The PDK used here is IHP SG13G2 with a modified .lib file: the timing, capacitance and power values were changed, while the .lef, .gds and wire RC files are unchanged. All results below are for the modified .lib, and differ from what the original PDK gives.

[src/rtl/aes_round_controller_if.sv]
// Stream, key-store and round-datapath signals around the AES round controller.
// slave: the controller itself; master: the surrounding system and datapath.
interface aes_round_controller_if;
  logic         in_valid;
  logic         in_ready;
  logic [127:0] data_in;
  logic         out_valid;
  logic         out_ready;
  logic [127:0] data_out;
  logic [3:0]   round_num;
  logic [127:0] round_key;
  logic [127:0] dp_state_out;
  logic [127:0] dp_state_in;
  logic         last_round;
  logic         busy;

  modport master (
    output in_valid, data_in, out_ready, round_key, dp_state_in,
    input  in_ready, out_valid, data_out, round_num, dp_state_out, last_round, busy
  );

  modport slave (
    input  in_valid, data_in, out_ready, round_key, dp_state_in,
    output in_ready, out_valid, data_out, round_num, dp_state_out, last_round, busy
  );
endinterface

[src/rtl/aes_round_controller.sv]
// Iterative AES encryption sequencer: owns the state register and round counter and
// steps one shared round datapath through NUM_ROUNDS rounds, one round per clock.
//
//   state | meaning
//   IDLE  | ready for a block; initial AddRoundKey applied on acceptance
//   ROUND | one datapath round per cycle, rounds 1..NUM_ROUNDS
//   DONE  | ciphertext presented on data_out until out_ready
module aes_round_controller #(
  parameter int unsigned NUM_ROUNDS = 10
) (
  input logic                   clk_i,
  input logic                   n_rst_i,
  aes_round_controller_if.slave bus
);

  typedef enum logic [1:0] {
    IDLE  = 2'd0,
    ROUND = 2'd1,
    DONE  = 2'd2
  } state_e;

  localparam logic [3:0] LAST_CNT = 4'(NUM_ROUNDS);

  state_e       state_q;
  logic [127:0] state_reg_q;
  logic [127:0] data_out_q;
  logic [3:0]   round_cnt_q;
  logic [3:0]   round_num_q;
  logic         in_ready_q;
  logic         out_valid_q;
  logic         busy_q;
  logic         last_round_q;

  logic [3:0]   round_cnt_d;
  logic         last_round_d;

  // The counter is 0 in IDLE, so the same increment serves both entry into ROUND
  // and advancing within it.
  always_comb begin
    round_cnt_d  = round_cnt_q + 4'd1;
    last_round_d = (round_cnt_d == LAST_CNT);
  end

  always_ff @(posedge clk_i) begin
    if (!n_rst_i) begin
      state_q      <= IDLE;
      state_reg_q  <= '0;
      data_out_q   <= '0;
      round_cnt_q  <= '0;
      round_num_q  <= '0;
      in_ready_q   <= 1'b1;
      out_valid_q  <= 1'b0;
      busy_q       <= 1'b0;
      last_round_q <= 1'b0;
    end else begin
      case (state_q)
        IDLE: begin
          if (bus.in_valid) begin
            state_reg_q  <= bus.data_in ^ bus.round_key;
            round_cnt_q  <= round_cnt_d;
            round_num_q  <= round_cnt_d;
            last_round_q <= last_round_d;
            in_ready_q   <= 1'b0;
            busy_q       <= 1'b1;
            state_q      <= ROUND;
          end
        end

        ROUND: begin
          state_reg_q <= bus.dp_state_in;
          if (last_round_q) begin
            data_out_q   <= bus.dp_state_in;
            out_valid_q  <= 1'b1;
            round_num_q  <= '0;
            last_round_q <= 1'b0;
            state_q      <= DONE;
          end else begin
            round_cnt_q  <= round_cnt_d;
            round_num_q  <= round_cnt_d;
            last_round_q <= last_round_d;
          end
        end

        DONE: begin
          if (bus.out_ready) begin
            round_cnt_q <= '0;
            out_valid_q <= 1'b0;
            busy_q      <= 1'b0;
            in_ready_q  <= 1'b1;
            state_q     <= IDLE;
          end
        end

        default: begin
          state_q <= IDLE;
        end
      endcase
    end
  end

  assign bus.in_ready     = in_ready_q;
  assign bus.out_valid    = out_valid_q;
  assign bus.data_out     = data_out_q;
  assign bus.round_num    = round_num_q;
  assign bus.last_round   = last_round_q;
  assign bus.busy         = busy_q;
  assign bus.dp_state_out = state_reg_q;

endmodule
[src/flat_wrapper.sv]
// flat-port wrapper written by rule: the top's interface ports become plain ports
module aes_round_controller_flat 
#(
  parameter int unsigned NUM_ROUNDS = 10
)
  (clk_i, n_rst_i, bus_in_valid, bus_data_in, bus_out_ready, bus_round_key, bus_dp_state_in, bus_in_ready, bus_out_valid, bus_data_out, bus_round_num, bus_dp_state_out, bus_last_round, bus_busy);
  aes_round_controller_if bus_i ();
  input logic clk_i;
  input logic n_rst_i;
  input wire logic [$bits(bus_i.in_valid)-1:0] bus_in_valid;
  input wire logic [$bits(bus_i.data_in)-1:0] bus_data_in;
  input wire logic [$bits(bus_i.out_ready)-1:0] bus_out_ready;
  input wire logic [$bits(bus_i.round_key)-1:0] bus_round_key;
  input wire logic [$bits(bus_i.dp_state_in)-1:0] bus_dp_state_in;
  output wire logic [$bits(bus_i.in_ready)-1:0] bus_in_ready;
  output wire logic [$bits(bus_i.out_valid)-1:0] bus_out_valid;
  output wire logic [$bits(bus_i.data_out)-1:0] bus_data_out;
  output wire logic [$bits(bus_i.round_num)-1:0] bus_round_num;
  output wire logic [$bits(bus_i.dp_state_out)-1:0] bus_dp_state_out;
  output wire logic [$bits(bus_i.last_round)-1:0] bus_last_round;
  output wire logic [$bits(bus_i.busy)-1:0] bus_busy;
  assign bus_i.in_valid = bus_in_valid;
  assign bus_i.data_in = bus_data_in;
  assign bus_i.out_ready = bus_out_ready;
  assign bus_i.round_key = bus_round_key;
  assign bus_i.dp_state_in = bus_dp_state_in;
  assign bus_in_ready = bus_i.in_ready;
  assign bus_out_valid = bus_i.out_valid;
  assign bus_data_out = bus_i.data_out;
  assign bus_round_num = bus_i.round_num;
  assign bus_dp_state_out = bus_i.dp_state_out;
  assign bus_last_round = bus_i.last_round;
  assign bus_busy = bus_i.busy;
  aes_round_controller #(.NUM_ROUNDS(NUM_ROUNDS)) u_core (.clk_i(clk_i), .n_rst_i(n_rst_i), .bus(bus_i));
endmodule
[config.mk]
export PLATFORM = ihp-sg13g2
export DESIGN_NAME = aes_round_controller_flat
export DESIGN_NICKNAME = d
export VERILOG_FILES = /design/src/rtl/aes_round_controller_if.sv /design/src/rtl/aes_round_controller.sv /design/src/flat_wrapper.sv
export SDC_FILE = /design/constraint.sdc
export NUM_CORES = 1
export LEC_CHECK = 0
export BUFFER_PORTS_ARGS = -buffer_cell sg13g2_buf_2
export CAP_MARGIN = 20
export CORE_ASPECT_RATIO = 1.75
export CORE_MARGIN = 20
export CORE_UTILIZATION = 49
export DETAILED_ROUTE_END_ITERATION = 8
export LIB_FILES = /design/modified/sg13g2_stdcell_typ_1p20V_25C.lib
export MAX_ROUTING_LAYER = Metal4
export PLACE_DENSITY = 0.86
export SYNTH_ARGS = -nofsm -noshare
export SYNTH_HDL_FRONTEND = slang
export SYNTH_SLANG_ARGS = --single-unit
[constraint.sdc]
create_clock -name clk_i -period 0.8 [get_ports clk_i]
set_input_delay 0 -clock clk_i [delete_from_list [all_inputs] [get_ports clk_i]]
set_output_delay 0 -clock clk_i [all_outputs]
set_load 0.05 [all_outputs]
[ihp-sg13g2_excerpts/config.mk]
# Some lines of ihp-sg13g2/config.mk
# The design's config.mk overrides what is set with ?=.
export DONT_USE_CELLS += \
sg13g2_lgcp_1 \
sg13g2_sighold \
sg13g2_slgcp_1 \
sg13g2_dfrbp_2
export MIN_ROUTING_LAYER    ?= Metal2
export MAX_ROUTING_LAYER    ?= Metal5
[ihp-sg13g2_excerpts/tech.lef]
# Some lines of ihp-sg13g2/lef/sg13g2_tech.lef
LAYER Metal1
  TYPE ROUTING ;
  DIRECTION HORIZONTAL ;
  PITCH 0.42 ;
  WIDTH 0.16 ;
END Metal1
LAYER Metal2
  TYPE ROUTING ;
  DIRECTION VERTICAL ;
  PITCH 0.48 ;
  WIDTH 0.20 ;
END Metal2
LAYER Metal3
  TYPE ROUTING ;
  DIRECTION HORIZONTAL ;
  PITCH 0.42 ;
  WIDTH 0.20 ;
END Metal3
LAYER Metal4
  TYPE ROUTING ;
  DIRECTION VERTICAL ;
  PITCH 0.48 ;
  WIDTH 0.20 ;
END Metal4
LAYER Metal5
  TYPE ROUTING ;
  DIRECTION HORIZONTAL ;
  PITCH 0.42 ;
  WIDTH 0.20 ;
END Metal5
# Some lines of ihp-sg13g2/lef/sg13g2_stdcell.lef
SITE CoreSite
  CLASS CORE ;
  SIZE 0.48 BY 3.78 ;
END CoreSite
[ihp-sg13g2_excerpts/setRC.tcl]
# Some lines of ihp-sg13g2/setRC.tcl
# kohm/um and pF/um, for estimates until the routed wires are extracted.
set_layer_rc -layer Metal2 -resistance 2.53519E-03 -capacitance 1.69121E-04
set_layer_rc -layer Metal3 -resistance 1.54329E-03 -capacitance 1.82832E-04
set_layer_rc -layer Metal4 -resistance 6.31424E-04 -capacitance 1.66454E-04
set_layer_rc -layer Metal5 -resistance 6.84051E-04 -capacitance 8.57431E-05
set_wire_rc -signal -resistance 2.07259E-03 -capacitance 1.73072E-04
set_wire_rc -clock -resistance 2.48603E-03 -capacitance 1.44812E-04
[ihp-sg13g2_excerpts/modified/cells.lib]
/* modified .lib (not the original values) */
/* Excerpt of the modified library that the flow read. Cells: for some kinds of gate, the type with
   the most total area after synthesis of run 1. Some cells of the worst setup path after synthesis
   of run 1 are included. Some of that path's arcs have their delay table, with only the index
   points near the path's slews and loads. Of an arc's conditions, only those that set its delay on
   the path are kept. The other tables are samples, cut to their first index points. Everything else
   is left out. */
/* /design/modified/sg13g2_stdcell_typ_1p20V_25C.lib (modified) */
library (sg13g2_stdcell_typ_1p20V_25C) {
  delay_model : table_lookup;
  capacitive_load_unit (1,pf);
  leakage_power_unit : "1pW";
  time_unit : "1ns";
  voltage_unit : "1V";
  input_threshold_pct_fall : 50;
  input_threshold_pct_rise : 50;
  nom_voltage : 1.2;
  output_threshold_pct_fall : 50;
  output_threshold_pct_rise : 50;
  slew_lower_threshold_pct_fall : 20;
  slew_lower_threshold_pct_rise : 20;
  slew_upper_threshold_pct_fall : 80;
  slew_upper_threshold_pct_rise : 80;
  power_lut_template (POWER_7x7ds1) {
    variable_1 : input_transition_time;
    variable_2 : total_output_net_capacitance;
  }
  lu_table_template (TIMING_DELAY_7x7ds1) {
    variable_1 : input_net_transition;
    variable_2 : total_output_net_capacitance;
  }
  power_lut_template (passive_POWER_7x1ds1) {
    variable_1 : input_transition_time;
  }
  cell (sg13g2_a21o_1) {
    area : 12.7008;
    pin (X) {
      direction : "output";
      function : "((A1*A2)+B1)";
      timing () {
        related_pin : "B1";
        timing_sense : positive_unate;
        timing_type : combinational;
        when : "(A1 * !A2)";
        cell_rise (TIMING_DELAY_7x7ds1) {
          index_1 ("0.0186, 0.0966, 0.174");
          index_2 ("0.001, 0.0234");
          values ( \
            "0.0454888, 0.102497", \
            "0.0747758, 0.133125", \
            "0.093052, 0.153409" \
          );
        }
      }
    }
    pin (A1) {
      direction : "input";
      capacitance : 0.00282628;
      rise_capacitance : 0.00281838;
      fall_capacitance : 0.0028342;
    }
    pin (A2) {
      direction : "input";
      capacitance : 0.00291963;
      rise_capacitance : 0.00296545;
      fall_capacitance : 0.00287381;
    }
    pin (B1) {
      direction : "input";
      capacitance : 0.0027369;
      rise_capacitance : 0.0028038;
      fall_capacitance : 0.00267;
    }
  }
  cell (sg13g2_a22oi_1) {
    area : 10.8486;
    cell_leakage_power : 124.979;
    pin (Y) {
      direction : "output";
      function : "!((A1*A2)+(B1*B2))";
    }
    pin (A1) {
      direction : "input";
      capacitance : 0.00322775;
      rise_capacitance : 0.00320379;
      fall_capacitance : 0.00325172;
    }
    pin (A2) {
      direction : "input";
      capacitance : 0.00321952;
      rise_capacitance : 0.00327294;
      fall_capacitance : 0.0031661;
    }
    pin (B1) {
      direction : "input";
      capacitance : 0.00315938;
      rise_capacitance : 0.00330205;
      fall_capacitance : 0.00301673;
    }
    pin (B2) {
      direction : "input";
      capacitance : 0.00313601;
      rise_capacitance : 0.00320194;
      fall_capacitance : 0.00307008;
    }
  }
  cell (sg13g2_and2_1) {
    area : 9.072;
    cell_leakage_power : 101.831;
    pin (X) {
      direction : "output";
      function : "(A*B)";
      timing () {
        related_pin : "A";
        timing_sense : positive_unate;
        timing_type : combinational;
        cell_rise (TIMING_DELAY_7x7ds1) {
          index_1 ("0.0186, 0.0966, 0.174");
          index_2 ("0.001, 0.0234, 0.039");
          values ( \
            "0.0377896, 0.0769967, 0.101907", \
            "0.0561377, 0.0958996, 0.120767", \
            "0.0681783, 0.108411, 0.133407" \
          );
        }
      }
    }
    pin (A) {
      direction : "input";
      capacitance : 0.00195777;
      rise_capacitance : 0.00195916;
      fall_capacitance : 0.00195637;
    }
    pin (B) {
      direction : "input";
      capacitance : 0.00195281;
      rise_capacitance : 0.00199391;
      fall_capacitance : 0.00191171;
    }
  }
  cell (sg13g2_buf_1) {
    area : 7.2576;
    cell_leakage_power : 82.7377;
    pin (X) {
      direction : "output";
      function : "A";
    }
    pin (A) {
      direction : "input";
      capacitance : 0.00187861;
      rise_capacitance : 0.00190297;
      fall_capacitance : 0.00185426;
    }
  }
  cell (sg13g2_buf_2) {
    area : 9.072;
    pin (X) {
      direction : "output";
      function : "A";
      timing () {
        related_pin : "A";
        timing_sense : positive_unate;
        timing_type : combinational;
        cell_fall (TIMING_DELAY_7x7ds1) {
          index_1 ("0.0186, 0.0966");
          index_2 ("0.001, 0.0468, 0.078");
          values ( \
            "0.0329658, 0.0661867, 0.0851612", \
            "0.0525575, 0.0864805, 0.105501" \
          );
        }
      }
    }
    pin (A) {
      direction : "input";
      capacitance : 0.00217399;
      rise_capacitance : 0.00221029;
      fall_capacitance : 0.00213768;
    }
  }
  cell (sg13g2_buf_4) {
    area : 14.5152;
    pin (X) {
      direction : "output";
      function : "A";
      timing () {
        related_pin : "A";
        timing_sense : positive_unate;
        timing_type : combinational;
        cell_rise (TIMING_DELAY_7x7ds1) {
          index_1 ("0.0186, 0.0966, 0.174");
          index_2 ("0.001, 0.0936, 0.156");
          values ( \
            "0.0382659, 0.0790949, 0.102867", \
            "0.0607835, 0.102251, 0.125899", \
            "0.0767173, 0.11952, 0.143077" \
          );
        }
      }
    }
    pin (A) {
      direction : "input";
      capacitance : 0.00307278;
      rise_capacitance : 0.00320314;
      fall_capacitance : 0.00294244;
    }
  }
  cell (sg13g2_dfrbpq_1) {
    area : 48.9888;
    cell_leakage_power : 602.409;
    pin (Q) {
      direction : "output";
      function : "IQ";
      timing () {
        related_pin : "CLK";
        timing_sense : non_unate;
        timing_type : rising_edge;
        cell_fall (TIMING_DELAY_7x7ds1) {
          index_1 ("0.0186, 0.0966");
          index_2 ("0.039, 0.0648, 0.108");
          values ( \
            "0.151113, 0.186533, 0.245801", \
            "0.174594, 0.209995, 0.269169" \
          );
        }
      }
    }
    pin (CLK) {
      direction : "input";
      capacitance : 0.00282507;
      rise_capacitance : 0.00302874;
      fall_capacitance : 0.00258746;
      internal_power () {
        rise_power (passive_POWER_7x1ds1) {
          index_1 ("0.0186, 0.0966, 0.174");
          values ( \
            "0.00773276, 0.00746235, 0.00748083" \
          );
        }
      }
    }
    pin (D) {
      direction : "input";
      capacitance : 0.00144801;
      rise_capacitance : 0.00143772;
      fall_capacitance : 0.00145831;
    }
    pin (RESET_B) {
      direction : "input";
      capacitance : 0.00518839;
      rise_capacitance : 0.00519852;
      fall_capacitance : 0.00517995;
    }
    ff (IQ,IQN) {
      clear : "RESET_B'";
      clocked_on : "CLK";
      next_state : "D";
    }
  }
  cell (sg13g2_inv_1) {
    area : 5.4432;
    cell_leakage_power : 82.5342;
    pin (Y) {
      direction : "output";
      function : "!(A)";
      timing () {
        related_pin : "A";
        timing_sense : negative_unate;
        timing_type : combinational;
        cell_rise (TIMING_DELAY_7x7ds1) {
          index_1 ("0.0186, 0.0966, 0.174");
          index_2 ("0.001, 0.0234");
          values ( \
            "0.0123388, 0.0509381", \
            "0.0239, 0.0764274", \
            "0.0296756, 0.096618" \
          );
        }
      }
    }
    pin (A) {
      direction : "input";
      capacitance : 0.00255203;
      rise_capacitance : 0.00259809;
      fall_capacitance : 0.00250598;
    }
  }
  cell (sg13g2_mux2_1) {
    area : 18.144;
    cell_leakage_power : 214.315;
    pin (X) {
      direction : "output";
      function : "(!S*A0)+(S*A1)";
      timing () {
        related_pin : "A0";
        timing_sense : positive_unate;
        timing_type : combinational;
        cell_rise (TIMING_DELAY_7x7ds1) {
          index_1 ("0.0186, 0.0966");
          index_2 ("0.001, 0.0234, 0.039");
          values ( \
            "0.0419918, 0.0795274, 0.103121", \
            "0.0608677, 0.0985802, 0.122225" \
          );
        }
      }
      internal_power () {
        related_pin : "S";
        rise_power (POWER_7x7ds1) {
          index_1 ("0.0186, 0.0966, 0.174");
          index_2 ("0.001, 0.0234");
          values ( \
            "0.00635374, 0.00662016", \
            "0.0062898, 0.00654271", \
            "0.00626796, 0.00647131" \
          );
        }
      }
    }
    pin (A0) {
      direction : "input";
      capacitance : 0.00219663;
      rise_capacitance : 0.00223018;
      fall_capacitance : 0.00216308;
    }
    pin (A1) {
      direction : "input";
      capacitance : 0.00227884;
      rise_capacitance : 0.00231225;
      fall_capacitance : 0.00224543;
    }
    pin (S) {
      direction : "input";
      capacitance : 0.00398974;
      rise_capacitance : 0.00402631;
      fall_capacitance : 0.00395318;
    }
  }
  cell (sg13g2_nand2_1) {
    area : 7.2576;
    cell_leakage_power : 97.4947;
    pin (Y) {
      direction : "output";
      function : "!(A*B)";
    }
    pin (A) {
      direction : "input";
      capacitance : 0.00216445;
      rise_capacitance : 0.00219573;
      fall_capacitance : 0.00213317;
    }
    pin (B) {
      direction : "input";
      capacitance : 0.00223359;
      rise_capacitance : 0.00232202;
      fall_capacitance : 0.00214515;
    }
  }
  cell (sg13g2_nand3b_1) {
    area : 12.7008;
    pin (Y) {
      direction : "output";
      function : "!(!A_N*B*C)";
      timing () {
        related_pin : "B";
        timing_sense : negative_unate;
        timing_type : combinational;
        cell_rise (TIMING_DELAY_7x7ds1) {
          index_1 ("0.0966, 0.174");
          index_2 ("0.001, 0.0234, 0.039");
          values ( \
            "0.0496224, 0.118852, 0.157635", \
            "0.0628905, 0.149218, 0.191943" \
          );
        }
      }
    }
    pin (A_N) {
      direction : "input";
      capacitance : 0.00166692;
      rise_capacitance : 0.00168939;
      fall_capacitance : 0.00164444;
    }
    pin (B) {
      direction : "input";
      capacitance : 0.00222982;
      rise_capacitance : 0.00230909;
      fall_capacitance : 0.00215054;
    }
    pin (C) {
      direction : "input";
      capacitance : 0.00224238;
      rise_capacitance : 0.00233336;
      fall_capacitance : 0.0021514;
    }
  }
  cell (sg13g2_nand4_1) {
    area : 10.8864;
    pin (Y) {
      direction : "output";
      function : "!(A*B*C*D)";
      timing () {
        related_pin : "D";
        timing_sense : negative_unate;
        timing_type : combinational;
        cell_fall (TIMING_DELAY_7x7ds1) {
          index_1 ("0.0186, 0.0966, 0.174");
          index_2 ("0.001, 0.0234");
          values ( \
            "0.072172, 0.226974", \
            "0.0946508, 0.252287", \
            "0.110055, 0.272689" \
          );
        }
      }
    }
    pin (A) {
      direction : "input";
      capacitance : 0.00215327;
      rise_capacitance : 0.00217685;
      fall_capacitance : 0.00212969;
    }
    pin (B) {
      direction : "input";
      capacitance : 0.00225775;
      rise_capacitance : 0.00233023;
      fall_capacitance : 0.00218527;
    }
    pin (C) {
      direction : "input";
      capacitance : 0.0022718;
      rise_capacitance : 0.00235381;
      fall_capacitance : 0.00218979;
    }
    pin (D) {
      direction : "input";
      capacitance : 0.00224951;
      rise_capacitance : 0.00234095;
      fall_capacitance : 0.00215806;
    }
  }
  cell (sg13g2_nor2_1) {
    area : 7.2576;
    cell_leakage_power : 65.5096;
    pin (Y) {
      direction : "output";
      function : "!(A+B)";
    }
    pin (A) {
      direction : "input";
      capacitance : 0.00304068;
      rise_capacitance : 0.00301218;
      fall_capacitance : 0.00306918;
    }
    pin (B) {
      direction : "input";
      capacitance : 0.00291906;
      rise_capacitance : 0.00299277;
      fall_capacitance : 0.00284534;
    }
  }
  cell (sg13g2_nor4_2) {
    area : 21.7728;
    pin (Y) {
      direction : "output";
      function : "!(A+B+C+D)";
      timing () {
        related_pin : "C";
        timing_sense : negative_unate;
        timing_type : combinational;
        cell_rise (TIMING_DELAY_7x7ds1) {
          index_1 ("0.0186, 0.0966");
          index_2 ("0.001, 0.0468, 0.078");
          values ( \
            "0.0594682, 0.238229, 0.358116", \
            "0.0748573, 0.255209, 0.375459" \
          );
        }
      }
    }
    pin (A) {
      direction : "input";
      capacitance : 0.00575888;
      rise_capacitance : 0.00569235;
      fall_capacitance : 0.0058254;
    }
    pin (B) {
      direction : "input";
      capacitance : 0.00571716;
      rise_capacitance : 0.00569981;
      fall_capacitance : 0.0057345;
    }
    pin (C) {
      direction : "input";
      capacitance : 0.00567206;
      rise_capacitance : 0.00570015;
      fall_capacitance : 0.00564397;
    }
    pin (D) {
      direction : "input";
      capacitance : 0.00553397;
      rise_capacitance : 0.00571868;
      fall_capacitance : 0.00534926;
    }
  }
  cell (sg13g2_o21ai_1) {
    area : 9.072;
    cell_leakage_power : 105.111;
    pin (Y) {
      direction : "output";
      function : "!((A1+A2)*B1)";
      timing () {
        related_pin : "A1";
        timing_sense : negative_unate;
        timing_type : combinational;
        cell_rise (TIMING_DELAY_7x7ds1) {
          index_1 ("0.0186, 0.0966, 0.174");
          index_2 ("0.001, 0.0234, 0.039");
          values ( \
            "0.0561469, 0.187847, 0.278027", \
            "0.0800926, 0.215067, 0.305484", \
            "0.0956626, 0.238363, 0.329111" \
          );
        }
      }
    }
    pin (A1) {
      direction : "input";
      capacitance : 0.00377614;
      rise_capacitance : 0.00387988;
      fall_capacitance : 0.00367239;
    }
    pin (A2) {
      direction : "input";
      capacitance : 0.00374147;
      rise_capacitance : 0.00395084;
      fall_capacitance : 0.0035321;
    }
    pin (B1) {
      direction : "input";
      capacitance : 0.00359479;
      rise_capacitance : 0.00369557;
      fall_capacitance : 0.003494;
    }
  }
  cell (sg13g2_or2_1) {
    area : 9.072;
    cell_leakage_power : 87.3202;
    pin (X) {
      direction : "output";
      function : "(A+B)";
      timing () {
        related_pin : "A";
        timing_sense : positive_unate;
        timing_type : combinational;
        cell_rise (TIMING_DELAY_7x7ds1) {
          index_1 ("0.0186, 0.0966");
          index_2 ("0.001, 0.0234, 0.039");
          values ( \
            "0.03382, 0.0734046, 0.0994644", \
            "0.0561182, 0.0960168, 0.122108" \
          );
        }
      }
    }
    pin (A) {
      direction : "input";
      capacitance : 0.00227125;
      rise_capacitance : 0.00226256;
      fall_capacitance : 0.00227993;
    }
    pin (B) {
      direction : "input";
      capacitance : 0.00211335;
      rise_capacitance : 0.00216104;
      fall_capacitance : 0.00206565;
    }
  }
  cell (sg13g2_tiehi) {
    area : 7.2576;
    cell_leakage_power : 37.743;
    pin (L_HI) {
      direction : "output";
      function : "1";
    }
  }
  cell (sg13g2_xor2_1) {
    area : 14.5152;
    cell_leakage_power : 175.576;
    pin (X) {
      direction : "output";
      function : "(A^B)";
      timing () {
        related_pin : "A";
        timing_sense : non_unate;
        timing_type : combinational;
        cell_rise (TIMING_DELAY_7x7ds1) {
          index_1 ("0.0186, 0.0966");
          index_2 ("0.001, 0.0234, 0.039");
          values ( \
            "0.0305376, 0.0991468, 0.146137", \
            "0.0454166, 0.116359, 0.163502" \
          );
        }
      }
      internal_power () {
        related_pin : "B";
        rise_power (POWER_7x7ds1) {
          index_1 ("0.0186, 0.0966");
          index_2 ("0.001, 0.0234");
          values ( \
            "0.00905429, 0.00852078", \
            "0.00816635, 0.00809562" \
          );
        }
      }
    }
    pin (A) {
      direction : "input";
      capacitance : 0.00430895;
      rise_capacitance : 0.00436024;
      fall_capacitance : 0.00425766;
    }
    pin (B) {
      direction : "input";
      capacitance : 0.00385171;
      rise_capacitance : 0.00391258;
      fall_capacitance : 0.00379084;
    }
  }
}
Results with the modified .lib:
# Word-level counts from Yosys, hierarchy flattened

Cells that the tools add are included.

Flip-flop bits (word level): 270
Input bits: 388
Output and inout bits: 264
Word-level logic and storage cells: 52

Add/subtract/negate cells: 1
Equality and inequality tests: 7
Muxes and demuxes: 23
Bitwise operators: 1
Reductions and logical operators: 11

Operators by type and width:

| kind                | number |
|---|---|
| $pmux 128 s2        | 1 |
| $mux 128            | 1 |
| $xor 128x128->128   | 1 |
| $mux 4              | 4 |
| $pmux 4 s3          | 1 |
| $reduce_and 3->1    | 3 |
| $pmux 1 s2          | 4 |
| $pmux 4 s2          | 1 |
| $mux 1              | 7 |
| $mux 2              | 3 |
| $ne 2x2->1 const B  | 3 |
| $pmux 2 s3          | 1 |
| $reduce_bool 2->1   | 3 |
| $add 4x1->4 const B | 1 |
| $eq 4x4->1 const B  | 1 |
| $reduce_and 2->1    | 2 |
| $reduce_and 4->1    | 1 |
| $reduce_bool 3->1   | 1 |
| $eq 2x1->1 const B  | 1 |
| $eq 2x2->1 const B  | 1 |
| $logic_not 2->1     | 1 |
| $ne 2x1->1 const B  | 1 |

# Longest topological paths before layout

Gate-level depths: netlist of run 1.

Depth after elaboration: 4
Mapped depth: 9
Mapped depth without buffers: 4

# Worst setup path before layout of run 1

OpenSTA, ideal clock, no wires.

Path type: register -> register
From: register u_core.last_round_q (netlist: u_core.bus.last_round)
To: register u_core.last_round_q (netlist: u_core.bus.last_round)
Setup time: 72 ps
Arrival: 538 ps
Required time: 728 ps
Path slack: 190 ps
Stages on the path, launching flop included: 7
Path buffers: 2
Clock period less this slack: 610 ps
Path through: dfrbpq_1 > nand3b_1 > buf_4 > nand4_1 > buf_2 > nor4_2 > a21o_1

Cells in the longest elaborated chain, start to end: 2

Ends and longest elaborated chain:

| element                | RTL line                   | text |
|---|---|---|
| from (decl)            | aes_round_controller.sv:32 | `logic last_round_q;` |
| from (signal assigned) | aes_round_controller.sv:62 | `last_round_q <= last_round_d;` |
| from (signal assigned) | aes_round_controller.sv:80 | `last_round_q <= last_round_d;` |
| $mux 1                 | aes_round_controller.sv:71 | `if (last_round_q) begin` |
| $pmux 1 s2             | aes_round_controller.sv:56 | `case (state_q)` |

Every way passes these cells.
A chain may end at the register's enable or synchronous reset.

# Worst setup path after layout of run 1

From: register u_core.state_q[0]
To: register u_core.state_reg_q[33] (netlist: u_core.bus.dp_state_out[33])

Cells in the longest elaborated chain, start to end: 3
Elaborated cells on any way between the ends: 6
Those cells by class: eq/ne (2); mux (1); reduce/logical (3)

Ends and longest elaborated chain:

| element                                                          | RTL line                   | text |
|---|---|---|
| from (decl)                                                      | aes_round_controller.sv:24 | `state_e state_q;` |
| from (signal assigned)                                           | aes_round_controller.sv:46 | `state_q <= IDLE;` |
| from (signal assigned)                                           | aes_round_controller.sv:65 | `state_q <= ROUND;` |
| from (signal assigned)                                           | aes_round_controller.sv:76 | `state_q <= DONE;` |
| $eq 2x1->1 / $logic_not 2->1 (equally long branches)             | aes_round_controller.sv:56 |  |
| $reduce_bool 2->1 (no line) / $ne 2x2->1 (equally long branches) | n/a                        |  |
| $reduce_and 2->1 (no line)                                       | n/a                        |  |
| to (signal assigned)                                             | aes_round_controller.sv:59 | `state_reg_q <= bus.data_in ^ bus.round_key;` |
| to (signal assigned)                                             | aes_round_controller.sv:70 | `state_reg_q <= bus.dp_state_in;` |
| to (decl)                                                        | aes_round_controller.sv:25 | `logic [127:0] state_reg_q;` |

Parallel ways exist; a longest one is shown, timed or not.

# Cells and area after synthesis of run 1, for the excerpt's cell types

Cells by type:

| cell type                    | number | area (um2) |
|---|---|---|
| dfrbpq_1                     | 270    | 13227.0 |
| mux2_1                       | 131    | 2376.9 |
| xor2_1                       | 131    | 1901.5 |
| a22oi_1                      | 129    | 1399.5 |
| o21ai_1                      | 132    | 1197.5 |
| and2_1                       | 131    | 1188.4 |
| nand2_1                      | 137    | 994.3 |
| buf_1                        | 58     | 420.9 |
| buf_2                        | 16     | 145.2 |
| buf_4                        | 9      | 130.6 |
| a21o_1                       | 4      | 50.8 |
| inv_1                        | 6      | 32.7 |
| nor2_1                       | 4      | 29.0 |
| nand3b_1                     | 2      | 25.4 |
| nand4_1                      | 2      | 21.8 |
| nor4_2                       | 1      | 21.8 |
| or2_1                        | 1      | 9.1 |
| tiehi                        | 1      | 7.3 |
| types not in the excerpt (8) | 25     | 411.9 |
| all cells                    | 1190   | 23591.4 |

# Slew, load and delay along the worst setup path after synthesis of run 1

OpenSTA, ideal clock, no wires.

Path type: register -> register
Clock arrival at the launching flip-flop: 0.0000 ns

Arc by arc:

| cell type | timing arc | transitions  | slew at the input (ns) | fanout | load (pF) | cell delay (ns) | output arrival (ns) |
|---|---|---|---|---|---|---|---|
| dfrbpq_1  | CLK -> Q   | rise -> fall | 0.0000                 | 3      | 0.0550    | 0.1675          | 0.1675 |
| nand3b_1  | B -> Y     | fall -> rise | 0.1071                 | 1      | 0.0032    | 0.0585          | 0.2259 |
| buf_4     | A -> X     | rise -> rise | 0.0426                 | 8      | 0.0164    | 0.0520          | 0.2779 |
| nand4_1   | D -> Y     | rise -> fall | 0.0187                 | 1      | 0.0021    | 0.0801          | 0.3580 |
| buf_2     | A -> X     | fall -> fall | 0.0558                 | 4      | 0.0149    | 0.0525          | 0.4105 |
| nor4_2    | C -> Y     | fall -> rise | 0.0199                 | 1      | 0.0028    | 0.0668          | 0.4772 |
| a21o_1    | B1 -> X    | rise -> rise | 0.0570                 | 1      | 0.0014    | 0.0610          | 0.5382 |

Arrival: 0.5382 ns
Required time: 0.7279 ns
Path slack: 0.1896 ns

Results with the modified .lib:
==> metrics, run 1 <==
Total Routing Usage GR=0.207; synthesized flop and latch total=270; root buf cell=buf_16; CTS tree=done; Port Buf Inserts=651; die area=68000 um^2; Worst-Margin Slew=0.142 ns; CP Capture Type=flop; Layout area overhead=50.7%; Initial DRT Pass Iterations=5; crit path kind=reg2reg; Overflow after GRT=0; H-tree levels=3; Post-DP HPWL=59300 um; Routed Wire Length=83700 um; HP Class=in2reg; worst hold slack=0.0239 ns; CP arrival=0.80 ns; relative slew slack=0.944; vias in the first global route=13.6k; Die Span X=206 um; Antenna Cells=0; first-pass GRT wire length=112000 um; fmax=1.32 GHz; Post-DRT Antenna Nets=0; starting density of the core=0.496; Fin. Hold Viols=0; Slew Limit Fails=0; # rows=76; Synth Cell Area=23600 um^2; outcome=finished clean; Layout Utilization=0.747; Cell Count, Final, Fillers Out=2323; Metal3 wire len=32200 um; max-cap violation count=0; Final Cycle Share=0.950; Placed Instances=2170; Die Span Y=330 um; RePlAce Congestion=0.796; crit path max fanout=8; Leak=844 nW; Metal4 wire length=8480 um; Worst setup SP type=flop; most frequent cells in the layout=buf_2, dfrbpq_1, tiehi; IO Pins=652; Period minus WS final=0.760 ns; Final setup viols=0; num tapcells=0; Syn. warnings=1; via/cell ratio=6.08; Post-route DRC=0; via count=14.1k; cts bufs inserted=43; flop2flop setup slack=0.04 ns; setup tns final=0 ns; routed length per instance=36.0 um; DRT Metal2 WL=43100 um; Post-Syn Instances=1190; Core ar.=47600 um^2; layout cell share with drive strength beyond 1=0.318; commonest non-fill, non-tap cell in the layout=buf_2; pwr dens=949 nW/um^2; clk sink count=270; initial antenna violation count=0; DRT iter0 DRCs=1559; synth unique cells=26; clock buffer depth=3; Worst Path Required=0.84 ns; worst vdd ir=14100 uV; CTS clock-pin slew for the worst setup and hold paths=0.01 ns; clock latency on the worst-skew pair=0.13 ns; Synth Area per Inst=19.8 um^2; max-fanout violation count=0; nets@finish=2706; largest net degree at the start of global routing=9; post-synthesis sequential area ratio=0.561; Setup Skew=0.00401 ns
[kinds of logic (layout without fill, tap and decap cells)]
family          after synthesis  in the layout  share of synthesized area
xor+xnor                    131            131                     0.0806
simple gates                284            284                     0.0997
flops                       270            270                      0.561
buf+inv                     102            966                     0.0432
mux                         131            131                      0.101
compound gates              271            271                      0.115
other cells                   1            270                   0.000308
[path summary, 6_finish.rpt]
path	end	startpoint	depth (start not counted)
setup / recovery	u_core.bus.dp_state_out[33]	u_core.state_q[0]	7
hold / removal	u_core.bus.data_out[114]	bus_dp_state_in[114]	3
setup reg to reg	u_core.bus.dp_state_out[33]	u_core.state_q[0]	7
hold reg to reg	u_core.bus.dp_state_out[62]	u_core.bus.dp_state_out[62]	2
[flip-flops by register name, summed over array words and instances, names as in the netlist]
name and count:
u_core.state_q 2, u_core.bus.busy 1, u_core.bus.out_valid 1, u_core.bus.in_ready 1, u_core.bus.data_out 128, u_core.round_cnt_q 4
u_core.bus.dp_state_out 128, u_core.bus.last_round 1, u_core.bus.round_num 4
[worst max-delay path, stage by stage (launching register included)]
cell	delay [ns]
dfrbpq_1	0.14
or2_1	0.10
a21oi_2	0.07
buf_2	0.07
buf_1	0.09
buf_2	0.07
nand2_1	0.08
o21ai_1	0.05
[metal layers]
metal	global-route usage	vias to the layer above	part of all wire
Metal4	0.0176	0	0.10
Metal5	-	-	0
Metal2	0.402	6759	0.51
Metal3	0.204	1050	0.38
Metal1	-	6321	-
[report_power, final]
group | switching, mW | internal [mW]
Combinational | 2.64 | 2.06
Sequential | 0.210 | 13.3
Clock | 4.12 | 11.4
Total | 6.97 | 26.8
[cell usage after synthesis]
library cell  number  area, um^2
tiehi              1        7.26
or2_1              1        9.07
a21oi_1            5        45.4
mux2_1           131        2380
nand3_1            3        27.2
nand3b_1           2        25.4
buf_2             16         145
xor2_1           131        1900
dfrbpq_1         270       13200
nor4_2             1        21.8
buf_1             58         421
buf_4              9         131
nor2_1             4        29.0
nand2_1          137         994
o21ai_1          132        1200
inv_2              1        7.26
nand4_1            2        21.8
buf_8             12         283
a22oi_1          129        1400
a21oi_2            1        14.5
a21o_1             4        50.8
nor2b_1            1        9.07
inv_1              6        32.7
and2_1           131        1190
and3_1             1        12.7
nor2b_2            1        12.7
[layout make-up]
class,instances,area [um^2]
multi-input combinational,817,9350
sequential,270,13200
clock inverter,1,7.26
inverter,7,39.9
fill,1712,12000
timing repair buffer,909,8750
tie,270,1960
clock buffer,49,2220
[per-stage QoR]
stage                     power, mW  worst slack (ns)  area [um^2]
after global placement         17.6            0.0368        31600
final                          33.7            0.0403        35600
after global routing           34.4           -0.0120        35600
after CTS                      33.3            0.0131        35300
after detailed placement       17.7            0.0190        31600
after floorplan                15.8             0.190        25500
[what timing repair did]
item,CTS,global route
gates resized for setup,0,5
hold buffers,86,15
setup buffers,0,2
setup endpoints to repair,0,47
hold endpoints to repair,86,15
Power figures use the tool's default switching activity.
==> run 2, diff against run 1 <==
--- a/config.mk
+++ b/config.mk
@@ -11,6 +11,7 @@
 export CORE_MARGIN = 20
 export CORE_UTILIZATION = 49
 export DETAILED_ROUTE_END_ITERATION = 8
+export GPL_TIMING_DRIVEN = 0
 export LIB_FILES = /design/modified/sg13g2_stdcell_typ_1p20V_25C.lib
 export MAX_ROUTING_LAYER = Metal4
 export PLACE_DENSITY = 0.86
Results with the modified .lib:
==> metrics, run 2 (same netlist as run 1, synthesis figures left out) <==
Die Span Y=330 um; Fillers=1724; Internal Pwr Total=26.9 mW; num tapcells=0; Final setup viols=0; clock latency on the worst-skew pair=0.13 ns; clk sink count=270; CTS tree=done; Fin. Hold Viols=0; relative slew slack=0.929; via count=14.4k; Worst-Margin Slew=0.179 ns; FF/Latch Area=13200 um^2; Net Sw Frac=0.208; Slowest cell on crit path=o21ai_1; Post-route DRC=0; combinational power share=0.145; DRT iter0 DRCs=1262; most frequent cells in the layout=buf_2, dfrbpq_1, tiehi; clock power share=0.457; max-fanout violation count=0; CTS clock-pin slew for the worst setup and hold paths=0.01 ns; largest net degree at the start of global routing=9; first-pass GRT wire length=117000 um; nets@finish=2734; Post-DRT Antenna Nets=0; commonest non-fill, non-tap cell in the layout=buf_2; die area=68000 um^2; worst vdd ir=30600 uV; RePlAce Congestion=0.798; cts bufs inserted=43; Power, Total=34.0 mW; P_sw=7.09 mW; slowest cell delay on critical path=0.13 ns; # rows=76; Layout area overhead=53.8%; Worst Path Required=0.83 ns; Total Routing Usage GR=0.220; starting density of the core=0.496; Antenna Cells=0; Slew Limit Fails=0; unrepaired setup endpoints after global routing=yes; area of the multi-input gates=9400 um^2; vias in the first global route=13.9k; worst hold slack=0.0258 ns; root buf cell=buf_16; Post-DP HPWL=62200 um; Worst setup SP type=flop; crit path kind=reg2reg; routed length per instance=37.4 um; pwr dens=937 nW/um^2; fmax=1.28 GHz; Period minus WS final=0.778 ns; outcome=finished clean; initial antenna violation count=0; Final Cycle Share=0.973; HP Class=in2reg; Routed Wire Length=87900 um; crit path max fanout=8; Top delay family on crit path=buffers and inverters; max-cap violation count=0; Core ar.=47600 um^2; sequential power share=0.398; Overflow after GRT=0; Port Buf Inserts=650; WP buf/inv=5; H-tree levels=3; Die Span X=206 um; via/cell ratio=6.14; Most common cell on crit path=buf_1; Initial DRT Pass Iterations=5; layout cell share with drive strength beyond 1=0.340; Setup Skew=0.00479 ns; clock buffer depth=3; Leak=823 nW; IO Pins=652; CP Capture Type=flop; CP cell instances=buf_8 -> buf_2 -> buf_1 -> buf_1 -> buf_1 -> a22oi_1 -> o21ai_1; CP arrival=0.81 ns
-- run 2: cell types whose count changed in the layout (fill, tap and decap cells not counted) --
cell and change:
dlygate4sd3_1 +2, buf_1 -21, buf_8 +15, buf_16 +1, nand2_2 +14, nand2_1 -14
buf_2 +10, buf_4 +21
-- run 2: worst reg2reg max path: cells and delay by family (launching register included) --
family,cells,stage delay (ns)
compound gates,2,0.22
buf+inv,5,0.35
flops,1,0.11
-- run 2: power groups by stage --
stage	clock network, mW	logic (mW)	registers, mW
after floorplan	0	1.34	14.4
final	15.5	4.94	13.5
after detailed placement	0	4.20	13.5
after global routing	15.9	5.17	13.6
after CTS	15.3	4.60	13.5
after global placement	0	4.01	13.5
-- run 2: final timing paths --
check	from	end	slack (ns)	depth (start not counted)
max	u_core.state_q[0]	u_core.bus.dp_state_out[66]	0.02	7
min	bus_dp_state_in[127]	u_core.bus.data_out[127]	0.03	3
max reg2reg	u_core.state_q[0]	u_core.bus.dp_state_out[66]	0.02	7
min reg2reg	u_core.bus.dp_state_out[80]	u_core.bus.dp_state_out[80]	0.18	2
-- run 2: per-layer routing --
layer,vias up,routed length (um),GRT usage
Metal3,1068,33800,0.213
Metal4,0,9260,0.0239
Metal5,-,0,-
Metal2,6978,44900,0.424
Metal1,6388,-,-
-- run 2: metrics by stage --
stage | cells | util | area (um^2) | setup slack, ns | TNS, ns
after global routing | 2351 | 0.763 | 36300 | -0.0494 | -0.195
after global placement | 2109 | 0.661 | 31400 | 0.00177 | 0
after CTS | 2332 | 0.753 | 35800 | 0.00101 | 0
final | 2351 | 0.763 | 36300 | 0.0215 | 0
after detailed placement | 2193 | 0.674 | 32100 | -0.210 | -17.38
after floorplan | 1459 | - | 25500 | 0.190 | 0
-- run 2: layout make-up --
type / instances / area share
multi-input cells: 817 / 0.259
clock buffers: 49 / 0.0613
repair buffers: 842 / 0.231
clock inverters: 1 / 0.000200
flip-flops and latches: 270 / 0.365
plain buffers: 95 / 0.0286
inverters: 7 / 0.00110
tie cells: 270 / 0.0540
-- run 2: what timing repair did --
item	CTS	global route
pin swaps	0	13
cloned	0	0
setup endpoints to repair	145	128
hold buffers	89	14
gates resized for setup	36	42
setup buffers	0	5
hold endpoints to repair	89	14
==> run 3, diff against run 2 <==
==> constraint.sdc (replaced) <==
create_clock -name clk_i -period 0.8 [get_ports clk_i]
set_input_delay 0.16 -clock clk_i [delete_from_list [all_inputs] [get_ports clk_i]]
set_output_delay 0.16 -clock clk_i [all_outputs]
set_load 0.05 [all_outputs]
Results with the modified .lib:
==> metrics, run 3 (same netlist as run 1, synthesis figures left out) <==
# rows=76; Period minus WS final=0.761 ns; first-pass GRT wire length=104000 um; Total Routing Usage GR=0.193; Metal3 wire len=31200 um; max-cap violation count=0; hold path cells=3; Worst setup SP type=flop; crit path max fanout=8; cts bufs inserted=43; via/cell ratio=5.64; hold-fix buffers at CTS=0; CP arrival=0.81 ns; worst setup margin=0.0386 ns; H-tree levels=3; largest net degree at the start of global routing=9; Leak=841 nW; DRT Metal2 WL=39300 um; Fillers=2010; Final setup viols=0; Die Span X=206 um; Setup Skew=0.00300 ns; Overflow after GRT=0; Die Span Y=330 um; most frequent cells in the layout=buf_2, dfrbpq_1, tiehi; Port Buf Inserts=650; Slew Limit Fails=0; root buf cell=buf_16; Net Sw Frac=0.201; DRT iter0 DRCs=967; Layout area overhead=46.5%; Antenna Cells=0; crit path kind=reg2reg; nets@finish=2630; Worst Path Required=0.85 ns; design area=34600 um^2; Internal Pwr Total=26.6 mW; Metal4 wire length=4000 um; HP Class=in2reg; Initial DRT Pass Iterations=5; fmax=1.31 GHz; Post-route DRC=0; worst hold slack=0.178 ns; clk sink count=270; worst vdd ir=21500 uV; vias in the first global route=12.9k; Post-DP HPWL=62200 um; num tapcells=0; CP Capture Type=flop; Fin. Hold Viols=0; combinational power share=0.131; die area=68000 um^2; Routed Wire Length=74500 um; P_sw=6.66 mW; starting density of the core=0.496; outcome=finished clean; Final Cycle Share=0.952; sequential power share=0.407; initial antenna violation count=0; max-fanout violation count=0; dpl ws=-0.273 ns; clock buffer depth=3; clock power share=0.462; pwr dens=961 nW/um^2; worst reg2reg path depth=8; Top Metal Used=Metal4; Worst-Margin Slew=0.174 ns; Core ar.=47600 um^2; Post-DRT Antenna Nets=0; CTS tree=done; relative slew slack=0.931; IO Pins=652; clock latency on the worst-skew pair=0.13 ns; RePlAce Congestion=0.798; placed cell area=32100 um^2; commonest non-fill, non-tap cell in the layout=buf_2; CTS clock-pin slew for the worst setup and hold paths=0.01 ns; routed length per instance=33.2 um; via count=12.7k; Layout Utilization=0.727; layout cell share with drive strength beyond 1=0.356
==> run 3: cell count changes in the layout (fill, tap and decap cells not counted) <==
| cell | change |
|---|---|
| buf_4 | -3 |
| nand2_2 | -2 |
| buf_8 | -1 |
| buf_1 | -5 |
| dlygate4sd3_1 | -103 |
| buf_2 | +8 |
| nand2_1 | +2 |
==> run 3: final cells by class <==
class	instances	area, um^2	area share
tie	270	1960	0.0567
buffer	95	1040	0.0300
timing repair buffer	738	6680	0.193
clock buffer	49	2220	0.0643
multi-input combinational	817	9390	0.272
clock inverter	1	7.26	0.000210
sequential	270	13200	0.383
inverter	7	39.9	0.00115
==> run 3: stage by stage <==
step | setup TNS (ns) | std cells | power (mW)
6_report | 0 | 2247 | 33.2
5_1_grt | -0.00429 | 2247 | 33.9
4_1_cts | 0 | 2243 | 33.1
3_5_place_dp | -23.71 | 2193 | 17.7
3_3_place_gp | -0.0480 | 2109 | 17.5
2_1_floorplan | 0 | 1459 | 15.8
==> run 3: routing by layer <==
layer | track usage | up-vias
Metal4 | 0.00888 | 0
Metal2 | 0.362 | 5987
Metal5 | - | -
Metal1 | - | 6176
Metal3 | 0.204 | 509
==> run 3: path summary, 6_finish.rpt <==
kind | startpoint | to | slack [ns]
hold reg to reg | u_core.bus.dp_state_out[80] | u_core.bus.dp_state_out[80] | 0.18
setup / recovery | u_core.state_q[0] | u_core.bus.dp_state_out[33] | 0.04
hold / removal | bus_dp_state_in[121] | u_core.bus.data_out[121] | 0.18
setup reg to reg | u_core.state_q[0] | u_core.bus.dp_state_out[33] | 0.04
==> run 3: critical path: stages, from the launching register on <==
cell	delay (ns)
dfrbpq_1	0.10
buf_8	0.04
nor2b_2	0.04
buf_2	0.07
buf_4	0.08
buf_1	0.06
buf_1	0.10
a22oi_1	0.09
o21ai_1	0.08
==> run 3: repair_timing <==
item                       CTS  global route
setup endpoints to repair  145           124
setup buffers                0             4
pin swaps                    0             7
gates resized for setup     36            39
cloned                       0             0
==> run 3: power groups by stage <==
stage	combinational (mW)	sequential, mW	clock [mW]
after floorplan	1.34	14.4	0
after global placement	4.01	13.5	0
after detailed placement	4.20	13.5	0
after CTS	4.26	13.5	15.3
after global routing	4.60	13.5	15.8
final	4.36	13.5	15.3
